$ cat src/rtl/seg7_scan_mux_if.sv
// Front-panel display bus: load strobe with packed hex data toward the
// scanner, multiplexed segment/anode pins and status back from it.
interface seg7_scan_mux_if #(
   parameter int N_DIGITS = 4
);
   logic                    JM1222HM_load;
   logic [4*N_DIGITS-1:0]   JM1222HM_value;
   logic [N_DIGITS-1:0]     JM1222HM_dp;
   logic [N_DIGITS-1:0]     JM1222HM_blank;
   logic [6:0]              JM1222HM_seg_n;
   logic                    JM1222HM_dp_n;
   logic [N_DIGITS-1:0]     JM1222HM_an_n;
   logic                    JM1222HM_busy;
   logic                    JM1222HM_frame;

   modport master (
      output JM1222HM_load, JM1222HM_value, JM1222HM_dp, JM1222HM_blank,
      input  JM1222HM_seg_n, JM1222HM_dp_n, JM1222HM_an_n, JM1222HM_busy,
             JM1222HM_frame
   );

   modport slave (
      input  JM1222HM_load, JM1222HM_value, JM1222HM_dp, JM1222HM_blank,
      output JM1222HM_seg_n, JM1222HM_dp_n, JM1222HM_an_n, JM1222HM_busy,
             JM1222HM_frame
   );
endinterface

$ cat src/rtl/seg7_scan_mux.sv
// Time-multiplexed hex seven-segment driver. A load captures the digits into
// a pending buffer; the pending buffer moves to the displayed buffer only on
// a frame boundary so a frame is never torn. One digit is lit per slot, with
// a short all-anodes-off dead time at the start of each slot.
// Optional macro SEG7_LZ_BLANK_EN: leading-zero suppression, computed at
// commit time and stored alongside the displayed buffer.
module seg7_scan_mux #(
   parameter int N_DIGITS  = 4,
   parameter int SCAN_DIV  = 50000,
   parameter int BLANK_CYC = 2
) (
   input  logic           JM1222HM_clk,
   input  logic           JM1222HM_rst_n,
   seg7_scan_mux_if.slave io
);

   localparam int PC_W  = (SCAN_DIV > 1) ? $clog2(SCAN_DIV) : 1;
   localparam int IDX_W = (N_DIGITS > 1) ? $clog2(N_DIGITS) : 1;
   localparam logic [PC_W-1:0]  PC_LAST  = PC_W'(SCAN_DIV - 1);
   localparam logic [IDX_W-1:0] IDX_LAST = IDX_W'(N_DIGITS - 1);

   logic [PC_W-1:0]              pc;
   logic [IDX_W-1:0]             idx;

   logic [N_DIGITS-1:0][3:0]     pend_val;
   logic [N_DIGITS-1:0]          pend_dp;
   logic [N_DIGITS-1:0]          pend_blank;
   logic [N_DIGITS-1:0][3:0]     disp_val;
   logic [N_DIGITS-1:0]          disp_dp;
   logic [N_DIGITS-1:0]          disp_dark;   // blank or suppressed, per digit
   logic                         busy;
   logic                         frame_q;

   logic [6:0]                   seg_q;
   logic                         dp_q;
   logic [N_DIGITS-1:0]          an_q;

   logic                         pc_wrap;
   logic                         boundary;
   logic                         commit;
   logic                         slot_on;
   logic [N_DIGITS-1:0]          lz_mask;
   logic [N_DIGITS-1:0]          an_next;

   assign pc_wrap  = (pc == PC_LAST);
   assign boundary = pc_wrap && (idx == IDX_LAST);
   assign commit   = boundary && busy;

   // Active-low gfedcba pattern for one hex digit.
   function automatic logic [6:0] hex_to_seg(input logic [3:0] h);
      logic [6:0] s;
      case (h)
         4'h0: s = 7'h40;
         4'h1: s = 7'h79;
         4'h2: s = 7'h24;
         4'h3: s = 7'h30;
         4'h4: s = 7'h19;
         4'h5: s = 7'h12;
         4'h6: s = 7'h02;
         4'h7: s = 7'h78;
         4'h8: s = 7'h00;
         4'h9: s = 7'h10;
         4'hA: s = 7'h08;
         4'hB: s = 7'h03;
         4'hC: s = 7'h46;
         4'hD: s = 7'h21;
         4'hE: s = 7'h06;
         default: s = 7'h0E;
      endcase
      return s;
   endfunction

   // Dead time: with no blanking cycles the slot is lit from its first cycle.
   generate
      if (BLANK_CYC == 0) begin : g_no_dead
         assign slot_on = 1'b1;
      end else begin : g_dead
         localparam logic [PC_W-1:0] BLANK_PC = PC_W'(BLANK_CYC);
         assign slot_on = (pc >= BLANK_PC);
      end
   endgenerate

`ifdef SEG7_LZ_BLANK_EN
   logic lz_run;

   // Leading-zero mask of the pending buffer, walking down from the top digit;
   // digit 0 is always shown.
   always_comb begin
      lz_run  = 1'b1;
      lz_mask = '0;
      for (int i = N_DIGITS - 1; i >= 1; i--) begin
         lz_run     = lz_run & (pend_val[i] == 4'h0) & ~pend_dp[i];
         lz_mask[i] = lz_run;
      end
   end
`else
   assign lz_mask = '0;
`endif

   // One-hot-low anode for the current digit, all off during dead time.
   always_comb begin
      an_next = '1;
      if (slot_on) an_next[idx] = 1'b0;
   end

   // Scan counters plus load/commit of the double buffer.
   always_ff @(posedge JM1222HM_clk) begin
      if (!JM1222HM_rst_n) begin
         pc         <= '0;
         idx        <= '0;
         pend_val   <= '0;
         pend_dp    <= '0;
         pend_blank <= '1;
         disp_val   <= '0;
         disp_dp    <= '0;
         disp_dark  <= '1;
         busy       <= 1'b0;
         frame_q    <= 1'b0;
      end else begin
         if (pc_wrap) begin
            pc  <= '0;
            idx <= (idx == IDX_LAST) ? '0 : idx + 1'b1;
         end else begin
            pc  <= pc + 1'b1;
         end

         frame_q <= commit;
         if (commit) begin
            disp_val  <= pend_val;
            disp_dp   <= pend_dp;
            disp_dark <= pend_blank | lz_mask;
         end

         // A load on the commit cycle keeps busy set for the next frame.
         if (io.JM1222HM_load) begin
            pend_val   <= io.JM1222HM_value;
            pend_dp    <= io.JM1222HM_dp;
            pend_blank <= io.JM1222HM_blank;
            busy       <= 1'b1;
         end else if (commit) begin
            busy       <= 1'b0;
         end
      end
   end

   // Registered pin drive from the current digit of the displayed buffer.
   always_ff @(posedge JM1222HM_clk) begin
      if (!JM1222HM_rst_n) begin
         seg_q <= 7'h7F;
         dp_q  <= 1'b1;
         an_q  <= '1;
      end else begin
         if (disp_dark[idx]) begin
            seg_q <= 7'h7F;
            dp_q  <= 1'b1;
         end else begin
            seg_q <= hex_to_seg(disp_val[idx]);
            dp_q  <= ~disp_dp[idx];
         end
         an_q <= an_next;
      end
   end

   assign io.JM1222HM_seg_n = seg_q;
   assign io.JM1222HM_dp_n  = dp_q;
   assign io.JM1222HM_an_n  = an_q;
   assign io.JM1222HM_busy  = busy;
   assign io.JM1222HM_frame = frame_q;

endmodule

$ cat src/flat_wrapper.sv
// flat-port wrapper written by rule: the top's interface ports become plain ports
module seg7_scan_mux_flat 
#(
   parameter int N_DIGITS  = 4,
   parameter int SCAN_DIV  = 50000,
   parameter int BLANK_CYC = 2
)
  (JM1222HM_clk, JM1222HM_rst_n, io_JM1222HM_load, io_JM1222HM_value, io_JM1222HM_dp, io_JM1222HM_blank, io_JM1222HM_seg_n, io_JM1222HM_dp_n, io_JM1222HM_an_n, io_JM1222HM_busy, io_JM1222HM_frame);
  seg7_scan_mux_if #(.N_DIGITS(N_DIGITS)) io_i ();
  input  logic JM1222HM_clk;
  input  logic JM1222HM_rst_n;
  input wire logic [$bits(io_i.JM1222HM_load)-1:0] io_JM1222HM_load;
  input wire logic [$bits(io_i.JM1222HM_value)-1:0] io_JM1222HM_value;
  input wire logic [$bits(io_i.JM1222HM_dp)-1:0] io_JM1222HM_dp;
  input wire logic [$bits(io_i.JM1222HM_blank)-1:0] io_JM1222HM_blank;
  output wire logic [$bits(io_i.JM1222HM_seg_n)-1:0] io_JM1222HM_seg_n;
  output wire logic [$bits(io_i.JM1222HM_dp_n)-1:0] io_JM1222HM_dp_n;
  output wire logic [$bits(io_i.JM1222HM_an_n)-1:0] io_JM1222HM_an_n;
  output wire logic [$bits(io_i.JM1222HM_busy)-1:0] io_JM1222HM_busy;
  output wire logic [$bits(io_i.JM1222HM_frame)-1:0] io_JM1222HM_frame;
  assign io_i.JM1222HM_load = io_JM1222HM_load;
  assign io_i.JM1222HM_value = io_JM1222HM_value;
  assign io_i.JM1222HM_dp = io_JM1222HM_dp;
  assign io_i.JM1222HM_blank = io_JM1222HM_blank;
  assign io_JM1222HM_seg_n = io_i.JM1222HM_seg_n;
  assign io_JM1222HM_dp_n = io_i.JM1222HM_dp_n;
  assign io_JM1222HM_an_n = io_i.JM1222HM_an_n;
  assign io_JM1222HM_busy = io_i.JM1222HM_busy;
  assign io_JM1222HM_frame = io_i.JM1222HM_frame;
  seg7_scan_mux #(.N_DIGITS(N_DIGITS), .SCAN_DIV(SCAN_DIV), .BLANK_CYC(BLANK_CYC)) u_core (.JM1222HM_clk(JM1222HM_clk), .JM1222HM_rst_n(JM1222HM_rst_n), .io(io_i));
endmodule
$ cat config.mk
export PLATFORM = asap7
export DESIGN_NAME = seg7_scan_mux_flat
export DESIGN_NICKNAME = d
export VERILOG_FILES = /design/src/rtl/seg7_scan_mux_if.sv /design/src/rtl/seg7_scan_mux.sv /design/src/flat_wrapper.sv
export SDC_FILE = /design/constraint.sdc
export NUM_CORES = 1
export LEC_CHECK = 0
export BUFFER_PORTS_ARGS = -buffer_cell BUFx3_ASAP7_75t_R
export CORE_ASPECT_RATIO = 0.75
export CORE_MARGIN = 1.5
export CORE_UTILIZATION = 61
export CORNER = TC
export CTS_BUF_LIST = BUFx4_ASAP7_75t_R
export CTS_CLUSTER_DIAMETER = 50
export CTS_CLUSTER_SIZE = 14
export DETAILED_ROUTE_END_ITERATION = 8
export GPL_TIMING_DRIVEN = 0
export PLACE_DENSITY = 0.84
export RECOVER_POWER = 100
export SLEW_MARGIN = 15
export SYNTH_ARGS = -nofsm -noshare
export SYNTH_HDL_FRONTEND = slang
export SYNTH_SLANG_ARGS = --single-unit
$ cat constraint.sdc
# times in ps, capacitances in fF
create_clock -name JM1222HM_clk -period 360 [get_ports JM1222HM_clk]
set_clock_uncertainty 10 [all_clocks]
set_input_delay 36 -clock JM1222HM_clk [delete_from_list [all_inputs] [get_ports JM1222HM_clk]]
set_output_delay 36 -clock JM1222HM_clk [all_outputs]
set_load 2 [all_outputs]
### Word level (Yosys, flattened, before mapping)

Memory sizes are Yosys's and may differ from the RTL's. A register that Yosys moved wholly into a read port is not among the register bits.
Index checks and enable logic that the tools add are counted.

| word-level totals | value |
|---|---|
| bits in registers | 73 |
| latch bits | 0 |
| bits in writable memories | 0 |
| memory bits (read-only) | 112 |
| input bits | 27 |
| output and inout port bits | 14 |
| word-level logic and storage cells | 47 |
| memories | 1 |

| operators by class | value |
|---|---|
| $add $sub $neg | 2 |
| multipliers | 0 |
| divide/modulo/power cells | 0 |
| $lt $le $gt $ge | 3 |
| equality and inequality tests | 2 |
| shift operators | 0 |
| mux-type cells | 11 |
| bitwise logic cells | 3 |
| reduce and logical (&&, ||, !) cells | 7 |

Memories:

| memory | words | bits a word | rd ports | clocked after Yosys merged registers in | wr ports | line | text |
|---|---|---|---|---|---|---|---|
| (name not given) | 16 | 7 | 1 | 1 | 0 | seg7_scan_mux.sv:52 | `case (h)` |

Operator list:

| kind | number |
|---|---|
| 16-bit by 1-bit adder with 16-bit output, second input constant | 1 |
| 16-bit == test, second input constant | 1 |
| 16-bit by 2-bit greater-or-equal comparator with 1-bit output, second input constant | 1 |
| 4-bit binary-select mux with 2-bit select | 1 |
| 1-bit 2-to-1 mux | 5 |
| 1-bit binary-select mux with 2-bit select | 2 |
| 4-bit 2-to-1 mux | 1 |
| 4-bit NOT | 1 |
| 2-bit OR reduction | 2 |
| 1-bit logical AND | 3 |
| 2-bit by 3-bit < comparator with 1-bit output, second input constant | 1 |
| 2-bit by 1-bit adder with 2-bit output, second input constant | 1 |
| 1-bit demux with 2-bit select | 1 |
| 2-bit == test, second input constant | 1 |
| 2-bit by 1-bit greater-or-equal comparator with 1-bit output, second input constant | 1 |
| 2-bit 2-to-1 mux | 1 |
| 1-bit NOT | 2 |
| 2-bit AND reduction | 1 |
| 2-bit nonzero test | 1 |

### Depth between registers and ports, before layout

Gate-level depths: netlist (run 1).

| logic depth | value |
|---|---|
| word-level depth | 5 |
| depth in mapped cells | 7 |
| mapped depth without buffers | 5 |

### Worst setup path after synthesis (run 1)

OpenSTA, ideal clock, no wires.

| timing | value |
|---|---|
| kind | reg2reg |
| start point | register u_core.pc[1] |
| end point | register u_core.disp_val[12] (netlist name) |
| library setup time | 20.1 ps |
| arrival | 301.3 ps |
| data required time | 329.9 ps |
| setup slack | 28.6 ps |
| stages on the path, launching flop included | 8 |
| path buffers | 2 |
| period minus slack after synthesis | 331.4 ps |
| cells stage by stage | DFFHQNx1 -> OR4x1 -> BUFx3 -> OR3x1 -> OR5x1 -> BUFx3 -> NAND2x1 -> OA211x2 |

| on the way | value |
|---|---|
| cells in the longest elaborated chain, start to end | 3 |

Ends and longest elaborated chain:

| item | line | text |
|---|---|---|
| start, declared | seg7_scan_mux.sv:22 | `logic [PC_W-1:0] pc;` |
| start signal, assigned | seg7_scan_mux.sv:124 | `pc <= pc + 1'b1;` |
| 16-bit == test | seg7_scan_mux.sv:45 | `assign pc_wrap = (pc == PC_LAST);` |
| 1-bit logical AND | seg7_scan_mux.sv:46 | `assign boundary = pc_wrap && (idx == IDX_LAST);` |
| 1-bit logical AND | seg7_scan_mux.sv:47 | `assign commit = boundary && busy;` |
| end signal, assigned | seg7_scan_mux.sv:129 | `disp_val <= pend_val;` |
| end, declared | seg7_scan_mux.sv:28 | `logic [N_DIGITS-1:0][3:0] disp_val;` |

No other way between the ends.
A chain may end at the register's enable or synchronous reset.

### Worst setup path after layout (run 1)

| timing | value |
|---|---|
| start point | register u_core.pc[0] |
| end point | register u_core.disp_val[11] (netlist name) |

Same word-level chain as after synthesis.

==> results of run 1 <==
-- cell usage after synthesis (2+ instances only) --
cell | count | share of area (%)
BUFx3 | 3 | 0.50
AO21x1 | 13 | 2.2
AO211x2 | 7 | 3.1
AO31x2 | 2 | 0.88
AOI211x1 | 4 | 1.3
NAND2x1 | 65 | 11
AND3x1 | 16 | 2.7
OR4x1 | 10 | 1.9
AO221x1 | 2 | 0.55
OR2x2 | 12 | 2.0
OAI21x1 | 8 | 1.8
OA211x2 | 53 | 12
AND4x1 | 3 | 0.58
OR3x1 | 13 | 2.2
BUFx2 | 17 | 2.3
DFFHQNx1 | 80 | 44
XOR2x2 | 5 | 1.5
INVx1 | 52 | 4.3
NOR2x1 | 3 | 0.50
AND5x1 | 2 | 0.44
AND2x2 | 10 | 1.7
BUFx4f | 2 | 0.44
-- power by group through the flow --
stage | logic, mW | registers (mW) | clock network (mW)
after CTS | 0.0366 | 0.273 | 0.160
final | 0.0373 | 0.273 | 0.160
after floorplan | 0.0224 | 0.284 | 0
after global placement | 0.0314 | 0.284 | 0
after global routing | 0.0392 | 0.273 | 0.169
after detailed placement | 0.0319 | 0.284 | 0
-- kinds of logic (layout without fill, tap and decap cells) --
group                      count (synthesis)  in the layout  synth area share (%)
AOI/OAI and AO/OA                         93             93                  22.7
xor gates and xnor gates                   6              6                  1.82
adders and majority gates                  1              1                 0.249
buffers and inverters                     75            156                  7.87
DFF                                       80             80                  44.2
and+or+nand+nor                          136            136                  23.2
-- final cells by class --
type                       count  area [um^2]  share of cell area, %
multi-input combinational    236         25.3                   41.2
sequential                    80         23.3                   38.0
timing repair buffer          65         5.09                   8.29
inverter                      52         2.27                   3.71
buffer                        23         1.88                   3.06
tap                           58         1.69                   2.76
clock buffer                   9        0.919                   1.50
clock inverter                 7        0.889                   1.45
-- critical path: cells and delay by family, from the launching register on --
family,cells,cell delay [ps]
buffers and inverters,3,83
flip-flops,1,72
AO/OA/AOI/OAI,1,32
AND/OR/NAND/NOR,3,146
-- path summary, 6_finish.rpt --
| kind | end |
|---|---|
| worst min-delay path | u_core.pend_val[2] |
| worst max-delay path | u_core.disp_val[11] |
| worst max register to register | u_core.disp_val[11] |
| worst min register to register | u_core.pend_blank[1] |
-- flip-flops by register name (all words and copies together) (netlist names) --
register                  flops
u_core.disp_val              16
u_core.pc                    16
u_core.pend_val              16
u_core.io.JM1222HM_seg_n      7
u_core.disp_dark              4
u_core.disp_dp                4
u_core.io.JM1222HM_an_n       4
u_core.pend_blank             4
u_core.pend_dp                4
u_core.idx                    2
u_core.io.JM1222HM_busy       1
u_core.io.JM1222HM_dp_n       1
u_core.io.JM1222HM_frame      1
-- routing by layer --
| metal | track usage [%] | part of all wire [%] |
|---|---|---|
| M2 | 16.8 | 43 |
| M3 | 13.9 | 47 |
| M4 | 2.98 | 8.0 |
| M5 | 1.92 | 2.5 |
| M6 | 0 | 0 |
| M7 | 0 | 0 |
-- per-stage QoR --
stage / hold slack, ps / setup slack (ps) / utilization, % / instances
3_5_place_dp: 58.0 / 9.26 / 69.1 / 488
6_report: 3.18 / 7.72 / 73.3 / 530
3_3_place_gp: 57.3 / 13.8 / 69.1 / 488
4_1_cts: 3.00 / 9.57 / 73.5 / 529
2_1_floorplan: 45.1 / 28.6 / - / 391
5_1_grt: 0.0921 / 0.144 / 73.3 / 530
-- repair_timing --
item                                    4_1_cts  5_1_grt
setup buffers                                 0        1
hold buffers                                 25        0
endpoints found under the setup margin        0        4
endpoints found under the hold margin        25        0
==> metrics.md, run 1 <==
| Metric | Value |
|---|---|
| Hold Startpoint | `io_JM1222HM_value[2]` |
| Max clock buf depth | `2` |
| Synth async-reset ratio | `0%` |
| Most frequent cells in the layout | `DFFHQNx1, NAND2x1, BUFx2` |
| Maximum vdd drop | `3830 uV` |
| Yosys warnings | `1` |
| Synthesized cell area | `52.8 um^2` |
| Final cycle utilization of the critical path | `97.9%` |
| CP Data Arrival Time | `~400 ps` |
| M3 WL | `415 um` |
| Vias/cell | `6.62` |
| Maximum number of pins on one net before global-route repair | `16` |
| DP HPWL | `659 um` |
| Placement row count | `29` |
| WL M2 | `379 um` |
| Critical Path End Type | `flip-flop` |
| Max-slew violation count | `0` |
| Slew headroom | `73.1%` |
| Routed Wire Length | `889 um` |
| Post-synthesis area per instance | `0.135 um^2` |
| Seq/Total Area, Yosys | `~44%` |
| Nets@finish | `494` |
| First-pass GRT wire length | `between 1000 and 1500 um` |
| Class of the most critical setup path | `flip-flop to flip-flop` |
| Total gr overflow | `0` |
| Pint | `0.346 mW` |
| Combinational Power Share | `7.9%` |
| Crit-path max cell delay | `72 ps` |
| CP Launch Type | `flip-flop` |
| Final setup violation count | `0` |
| Status | `complete, no violations` |
| Clock root cell | `BUFx4` |
| Finished Cell Area | `61.4 um^2` |
| Ratio of cells with drive above 1 in the final layout | `41.7%` |
| Die height | `11.1 um` |
| GR Util All Layers | `between 7 and 8%` |
| Post-CTS sizing | `0` |
| Vias in the first global route | `about 3300` |
| Total power | `about 0.47 mW` |
| Final Hold Vio Count | `0` |
| Htree depth | `3` |
| Sw power | `0.124 mW` |
| Worst-Margin Slew | `86.2 ps` |
| Worst skew pair latency | `66 ps` |
| Flop pwr share | `approximately three fifths` |
| Sw Share | `26.4%` |
| PortBufs | `39` |
| DR iter-0 viols | `113` |
| Crit path launch | `u_core.pc[0]` |
| RSZ-0062 raised after global routing | `no` |
| CTS tree | `built` |
| Pwr dens | `7650 nW/um^2` |
| Crit-path cells | `OR4x1 > BUFx3 > OR3x1 > OR5x1 > BUFx6f > BUFx4f > OA211x2` |
| Gate Count Post-Synth | `between 300 and 400` |
| Minimum clock period | `around 350 ps` |
| Worst-path clk slew | `29 ps` |
| Drc violations | `0` |
| Setup tns final | `0 ps` |
| WL/cell | `1.68 um` |
| Most common cell after layout, fill and taps aside | `DFFHQNx1` |
| Fill cells | `428` |
| DR vias | `3509` |
| Post-DP Area | `roughly 58 um^2` |
| Worst reg-to-reg setup slack | `8 ps` |
| TritonCTS Buffers | `9` |
| Commonest register cell after synthesis | `DFFHQNx1` |
| Core area | `83.7 um^2` |
| M4 WL post-DR | `71 um` |
| P&R area growth vs syn | `16.3%` |
| Gpl congestion | `0.509` |
| # diodes | `0` |
| Hold Path Cell Cnt | `3` |
| R2R cell count | `7` |
| Starting Density | `63.0%` |
| Drt first pass iters | `4` |
| Reg2reg start | `u_core.pc[0]` |
| Detail Route Antenna Nets | `0` |
| I/O pin total | `41` |
| CTS Sinks | `80` |
| Leak | `between 50 and 60 nW` |
| Min-delay worst type | `input port to flip-flop` |
| Slowest-stage cell, CP | `DFFHQNx1` |
| Die Width | `13.7 um` |
| Max Fanout on Critical Path | `10` |
| F_max | `2.84 GHz` |
| Syn nets | `about 420` |
| FF+latch count, synth | `80` |
| Die Area | `152 um^2` |
| Maxcap violations | `0` |
| Synth cell types | `31` |
| Worst Path Required | `410 ps` |
| Clock Power Share | `between 30% and 40%` |
No activity file was read; power rests on OpenSTA's default activity.
==> inputs of run 2 (changes only) <==
--- a/config.mk
+++ b/config.mk
@@ -8,14 +8,13 @@
 export BUFFER_PORTS_ARGS = -buffer_cell BUFx3_ASAP7_75t_R
 export CORE_ASPECT_RATIO = 0.75
 export CORE_MARGIN = 1.5
-export CORE_UTILIZATION = 61
+export CORE_UTILIZATION = 59
 export CORNER = TC
-export CTS_BUF_LIST = BUFx4_ASAP7_75t_R
 export CTS_CLUSTER_DIAMETER = 50
 export CTS_CLUSTER_SIZE = 14
 export DETAILED_ROUTE_END_ITERATION = 8
 export GPL_TIMING_DRIVEN = 0
-export PLACE_DENSITY = 0.84
+export PLACE_DENSITY = 0.81
 export RECOVER_POWER = 100
 export SLEW_MARGIN = 15
 export SYNTH_ARGS = -nofsm -noshare
==> run 2 against run 1 <==
Fmax increased by 0.80%. Die area increased by 2.6%. First-iteration DRC count decreased by 25%. Hold slack improved by 3.7 ps. Via count unchanged. Wire length decreased by 4.3%. Cell count decreased by 0.38%. Clock power increased by 21%. Critical path type unchanged. Largest power group unchanged.
==> metrics.md, run 2 (synthesis results as in run 1) <==
| Metric | Value |
|---|---|
| # diodes | `0 (unchanged)` |
| Hold Startpoint | `io_JM1222HM_value[15] (was io_JM1222HM_value[2])` |
| Die Width | `13.9 um (was 13.7 um)` |
| Min-delay worst type | `input port to flip-flop (unchanged)` |
| Nets@finish | `493 (was 494)` |
| Setup tns final | `0 ps (unchanged)` |
| Total gr overflow | `0 (unchanged)` |
| Crit path launch | `u_core.pc[0] (unchanged)` |
| Critical Path End Type | `flip-flop (unchanged)` |
| GR Util All Layers | `7.03% (was 7.29%)` |
| CP Data Arrival Time | `391 ps (was 402 ps)` |
| R2R cell count | `7 (unchanged)` |
| Pwr dens | `8180 nW/um^2 (was 7650 nW/um^2)` |
| DP HPWL | `642 um (was 659 um)` |
| Drc violations | `0 (unchanged)` |
| Final cycle utilization of the critical path | `97.1% (was 97.9%)` |
| PortBufs | `39 (unchanged)` |
| Drt first pass iters | `4 (unchanged)` |
| Final Hold Vio Count | `0 (unchanged)` |
| Status | `complete, no violations (unchanged)` |
| Crit-path cells | `OR4x1 > BUFx3 > OR3x1 > OR5x1 > BUFx3 > NAND2x1 > OA211x2 (was OR4x1 > BUFx3 > OR3x1 > OR5x1 > BUFx6f > BUFx4f > OA211x2)` |
| Vias/cell | `6.65 (was 6.62)` |
| Htree depth | `3 (unchanged)` |
| Ratio of cells with drive above 1 in the final layout | `41.5% (was 41.7%)` |
| Crit-path max cell delay | `71 ps (was 72 ps)` |
| Final setup violation count | `0 (unchanged)` |
| Worst skew pair latency | `64 ps (was 66 ps)` |
| Postcts setup bufs | `0 (unchanged)` |
| Die Area | `156 um^2 (was 152 um^2)` |
| Most common cell after layout, fill and taps aside | `DFFHQNx1 (unchanged)` |
| Slew headroom | `72.8% (was 73.1%)` |
| Worst-Margin Slew | `86.9 ps (was 86.2 ps)` |
| Placement row count | `29 (unchanged)` |
| CTS tree | `built (unchanged)` |
| I/O pin total | `41 (unchanged)` |
| Vias in the first global route | `3301 (was 3298)` |
| Maximum number of pins on one net before global-route repair | `14 (was 16)` |
| Max-slew violation count | `0 (unchanged)` |
| Hold Path Cell Cnt | `3 (unchanged)` |
| CP Launch Type | `flip-flop (unchanged)` |
| Max Fanout on Critical Path | `10 (unchanged)` |
| Minimum clock period | `349 ps (was 352 ps)` |
| Clock root cell | `BUFx4 (unchanged)` |
| Most used cell, CP | `BUFx3` |
| Fill cells | `461 (was 428)` |
| Reg2reg start | `u_core.pc[0] (unchanged)` |
| Max clock buf depth | `2 (unchanged)` |
| CTS Sinks | `80 (unchanged)` |
| P&R area growth vs syn | `16.6% (was 16.3%)` |
| Most frequent cells in the layout | `DFFHQNx1, NAND2x1, BUFx2 (unchanged)` |
| Class of the most critical setup path | `flip-flop to flip-flop (unchanged)` |
| Fin cells | `528 (was 530)` |
| Maxcap violations | `0 (unchanged)` |
| Maximum vdd drop | `5520 uV (was 3830 uV)` |
| Die height | `11.2 um (was 11.1 um)` |
| Top flop regs | `u_core.disp_val (16), u_core.pc (16), u_core.pend_val (16) (unchanged)` |
| RSZ-0062 raised after global routing | `no (unchanged)` |
| TritonCTS Buffers | `9 (unchanged)` |
| Post-placement cell count | `488 (unchanged)` |
| Routed Wire Length | `851 um (was 889 um)` |
| WL/cell | `1.61 um (was 1.68 um)` |
| DR iter-0 viols | `85 (was 113)` |
| First-pass GRT wire length | `1460 um (was 1500 um)` |
| Core area | `85.4 um^2 (was 83.7 um^2)` |
| Slowest-stage cell, CP | `DFFHQNx1 (unchanged)` |
| Detail Route Antenna Nets | `0 (unchanged)` |
| Worst Path Required | `401 ps (was 410 ps)` |
| Worst-path clk slew | `25 ps (was 29 ps)` |
| DR vias | `3509 (unchanged)` |
| Starting Density | `61.8% (was 63.0%)` |
| F_max | `2.86 GHz (was 2.84 GHz)` |
| Leak | `58.6 nW (was 57.8 nW)` |
| Gpl congestion | `0.507 (was 0.509)` |
==> run 2: worst max-delay path, delay by kind of cell (launching register included) <==
family,cells,cell delay [ps]
AND/OR/NAND/NOR,4,161
flip-flops,1,71
buffers and inverters,2,65
AO/OA/AOI/OAI,1,28
==> run 2: path summary, 6_finish.rpt <==
check                    endpoint  slack, ps
min           u_core.pend_val[15]          7
max            u_core.disp_val[9]         11
max reg2reg    u_core.disp_val[9]         11
min reg2reg  u_core.pend_blank[1]         57
==> run 2: where the power goes <==
| part | internal [mW] | switching (mW) |
|---|---|---|
| sequential | 0.268 | 0.00530 |
| combinational | 0.0212 | 0.0150 |
| clock | 0.104 | 0.0900 |
==> run 2: layout make-up <==
class                           instances  area, um^2  share of cell area, %
Sequential cell                        80        23.3                   37.9
Tap cell                               58        1.69                   2.75
Timing Repair Buffer                   64        5.02                   8.15
Inverter                               52        2.27                   3.69
Clock buffer                           13        1.88                   3.06
Multi-Input combinational cell        236        25.3                   41.1
Buffer                                 23        1.88                   3.06
Clock inverter                          2       0.190                  0.308
==> run 2: through the flow <==
step	total power, mW	cell area [um^2]	setup slack (ps)	utilization, %	hold slack [ps]
6_report	0.503	61.6	10.5	72.1	6.88
3_5_place_dp	0.316	57.9	11.2	67.8	57.7
4_1_cts	0.506	61.8	13.3	72.3	5.09
3_3_place_gp	0.316	57.9	12.7	67.8	57.3
2_1_floorplan	0.306	52.8	28.6	-	45.1
5_1_grt	0.514	61.6	3.03	72.1	3.18
==> run 2: repair_timing <==
item,CTS,global route
hold buffers,25,0
hold endpoints to repair,25,0
gates resized for setup,0,0
==> run 2: routing by layer <==
layer,up-vias,GRT usage (%),wire [um]
M7,-,0,0
M2,1854,16.3,381
M6,0,0,0
M1,1483,-,-
M4,22,3.02,69
M3,150,12.9,375
M5,0,2.05,24
==> inputs of run 3 (changes only) <==
==> constraint.sdc (replaced) <==
# times in ps, capacitances in fF
create_clock -name JM1222HM_clk -period 360 [get_ports JM1222HM_clk]
set_clock_uncertainty 10 [all_clocks]
set_input_delay 0 -clock JM1222HM_clk [delete_from_list [all_inputs] [get_ports JM1222HM_clk]]
set_output_delay 0 -clock JM1222HM_clk [all_outputs]
set_load 2 [all_outputs]
==> run 3 against run 2 <==
Worst setup slack got worse by 2.9 ps. Clock-buffer cell count unchanged. Critical path depth unchanged. Total power increased by 3.0%. Final area increased by 6.8%. Clock power about the same. Core utilization increased by 4.9 points. Via count increased by 10%. Die area unchanged. Combinational power increased by 36%. Non-clock buffer count increased by 57. Sequential share of layout area decreased by 2.4 points. Largest power group unchanged.
==> metrics.md, run 3 (synthesis results as in run 1) <==
| Metric | Value |
|---|---|
| Status | `complete, no violations (unchanged)` |
| Final core occ | `77.0% (was 72.1%)` |
| Worst Path Required | `402 ps (was 401 ps)` |
| PortBufs | `39 (unchanged)` |
| Die height | `11.2 um (unchanged)` |
| Max Fanout on Critical Path | `10 (unchanged)` |
| Starting Density | `61.8% (unchanged)` |
| Pwr dens | `7890 nW/um^2 (was 8180 nW/um^2)` |
| Max-slew violation count | `0 (unchanged)` |
| Final setup violation count | `0 (unchanged)` |
| Die Area | `156 um^2 (unchanged)` |
| Routed Wire Length | `995 um (was 851 um)` |
| Post-placement cell count | `488 (unchanged)` |
| Ratio of cells with drive above 1 in the final layout | `47.8% (was 41.5%)` |
| CTS tree | `built (unchanged)` |
| Most used cell, CP | `BUFx3 (unchanged)` |
| F_max | `2.84 GHz (was 2.86 GHz)` |
| Vias in the first global route | `3788 (was 3301)` |
| Worst-Margin Slew | `86.8 ps (was 86.9 ps)` |
| P&R area growth vs syn | `24.5% (was 16.6%)` |
| Total gr overflow | `0 (unchanged)` |
| Critical Path End Type | `flip-flop (unchanged)` |
| Clock root cell | `BUFx4 (unchanged)` |
| Crit-path cells | `OR4x1 > BUFx3 > OR3x1 > OR5x1 > BUFx3 > NAND2x1 > OA211x2 (unchanged)` |
| Maximum vdd drop | `4910 uV (was 5520 uV)` |
| Worst-path clk slew | `26 ps (was 25 ps)` |
| DR vias | `3871 (was 3509)` |
| Leak | `63.1 nW (was 58.6 nW)` |
| DP HPWL | `642 um (unchanged)` |
| Worst skew pair latency | `64 ps (about the same)` |
| Vias/cell | `6.62 (was 6.65)` |
| Die Width | `13.9 um (unchanged)` |
| # diodes | `0 (unchanged)` |
| CP Launch Type | `flip-flop (unchanged)` |
| RSZ-0062 raised after global routing | `no (unchanged)` |
| Maximum number of pins on one net before global-route repair | `14 (unchanged)` |
| Final cycle utilization of the critical path | `97.9% (was 97.1%)` |
| Class of the most critical setup path | `flip-flop to flip-flop (unchanged)` |
| Drt first pass iters | `4 (unchanged)` |
| Most common cell after layout, fill and taps aside | `BUFx2 (was DFFHQNx1)` |
| Fill cells | `393 (was 461)` |
| Nets@finish | `550 (was 493)` |
| CTS Sinks | `80 (unchanged)` |
| Maxcap violations | `0 (unchanged)` |
| TritonCTS Buffers | `9 (unchanged)` |
| DR iter-0 viols | `81 (was 85)` |
| Placement row count | `29 (unchanged)` |
| Fin cells | `585 (was 528)` |
| Top flop regs | `u_core.disp_val (16), u_core.pc (16), u_core.pend_val (16) (unchanged)` |
| GR Util All Layers | `8.12% (was 7.03%)` |
| Gpl congestion | `0.507 (unchanged)` |
| WL/cell | `1.70 um (was 1.61 um)` |
| Core area | `85.4 um^2 (unchanged)` |
| Htree depth | `3 (unchanged)` |
| Min-delay worst type | `input port to flip-flop (unchanged)` |
| Slowest-stage cell, CP | `DFFHQNx1 (unchanged)` |
| Setup tns final | `0 ps (unchanged)` |
| CP Data Arrival Time | `394 ps (was 391 ps)` |
| Minimum clock period | `352 ps (was 349 ps)` |
| I/O pin total | `41 (unchanged)` |
| Final Hold Vio Count | `0 (unchanged)` |
| Crit-path max cell delay | `71 ps (about the same)` |
| Detail Route Antenna Nets | `0 (unchanged)` |
| Drc violations | `0 (unchanged)` |
| First-pass GRT wire length | `1680 um (was 1460 um)` |
| Max clock buf depth | `2 (unchanged)` |
| Slew headroom | `72.9% (was 72.8%)` |
| Most frequent cells in the layout | `BUFx2, DFFHQNx1, NAND2x1 (was DFFHQNx1, NAND2x1, BUFx2)` |
[run 3: cell types whose count changed in the layout (fill, tap and decap cells not counted)]
cell   change
BUFx2     +56
BUFx3      +1
[run 3: report_power, final]
group | switching, mW | total (mW) | internal (mW)
registers | 0.00565 | 0.274 | 0.268
clock network | 0.0918 | 0.196 | 0.104
logic | 0.0192 | 0.0492 | 0.0300
[run 3: metal layers]
layer	part of all wire [%]	vias up	wire, um	global-route usage, %
M2	41	2052	404	17.6
M4	8.0	24	80	3.02
M5	2.1	0	21	1.92
M6	0	0	0	0
M7	0	-	0	0
M3	49	198	488	16.7
M1	-	1597	-	-
[run 3: through the flow]
| stage | power [mW] | setup slack, ps | hold WS, ps | cell area [um^2] |
|---|---|---|---|---|
| 6_report | 0.518 | 7.66 | 4.56 | 65.7 |
| 5_1_grt | 0.528 | 3.08 | 2.74 | 65.7 |
| 4_1_cts | 0.517 | 13.3 | 2.83 | 65.9 |
| 3_5_place_dp | 0.316 | 11.2 | 24.2 | 57.9 |
| 3_3_place_gp | 0.316 | 12.7 | 24.1 | 57.9 |
| 2_1_floorplan | 0.306 | 28.6 | 9.14 | 52.8 |
[run 3: critical path, delay by kind of cell, from the launching register on]
family | cells | cell delay, ps
AOI/OAI and AO/OA | 1 | 28
and+or+nand+nor | 4 | 165
buffers and inverters | 2 | 64
DFF | 1 | 71
[run 3: timing repair]
| item | 4_1_cts | 5_1_grt |
|---|---|---|
| gates resized for setup | 0 | 0 |
| setup buffers | 0 | 0 |
| endpoints found under the hold margin | 52 | 0 |
| hold buffers | 82 | 0 |
[run 3: cell type report]
type	count	area [um^2]	share of cell area (%)
Buffer	23	1.88	2.86
Clock buffer	13	1.88	2.86
Clock inverter	2	0.190	0.288
Inverter	52	2.27	3.46
Multi-Input combinational cell	236	25.3	38.5
Sequential cell	80	23.3	35.5
Tap cell	58	1.69	2.57
Timing Repair Buffer	121	9.19	14.0
[run 3: worst paths after layout]
check / cells after the start / slack, ps / from / to
worst min-delay path: 5 / 5 / io_JM1222HM_value[4] / u_core.pend_val[4]
worst max-delay path: 7 / 8 / u_core.pc[1] / u_core.disp_val[9]
worst max register to register: 7 / 8 / u_core.pc[1] / u_core.disp_val[9]
worst min register to register: 2 / 59 / u_core.pc[12] / u_core.pc[12]
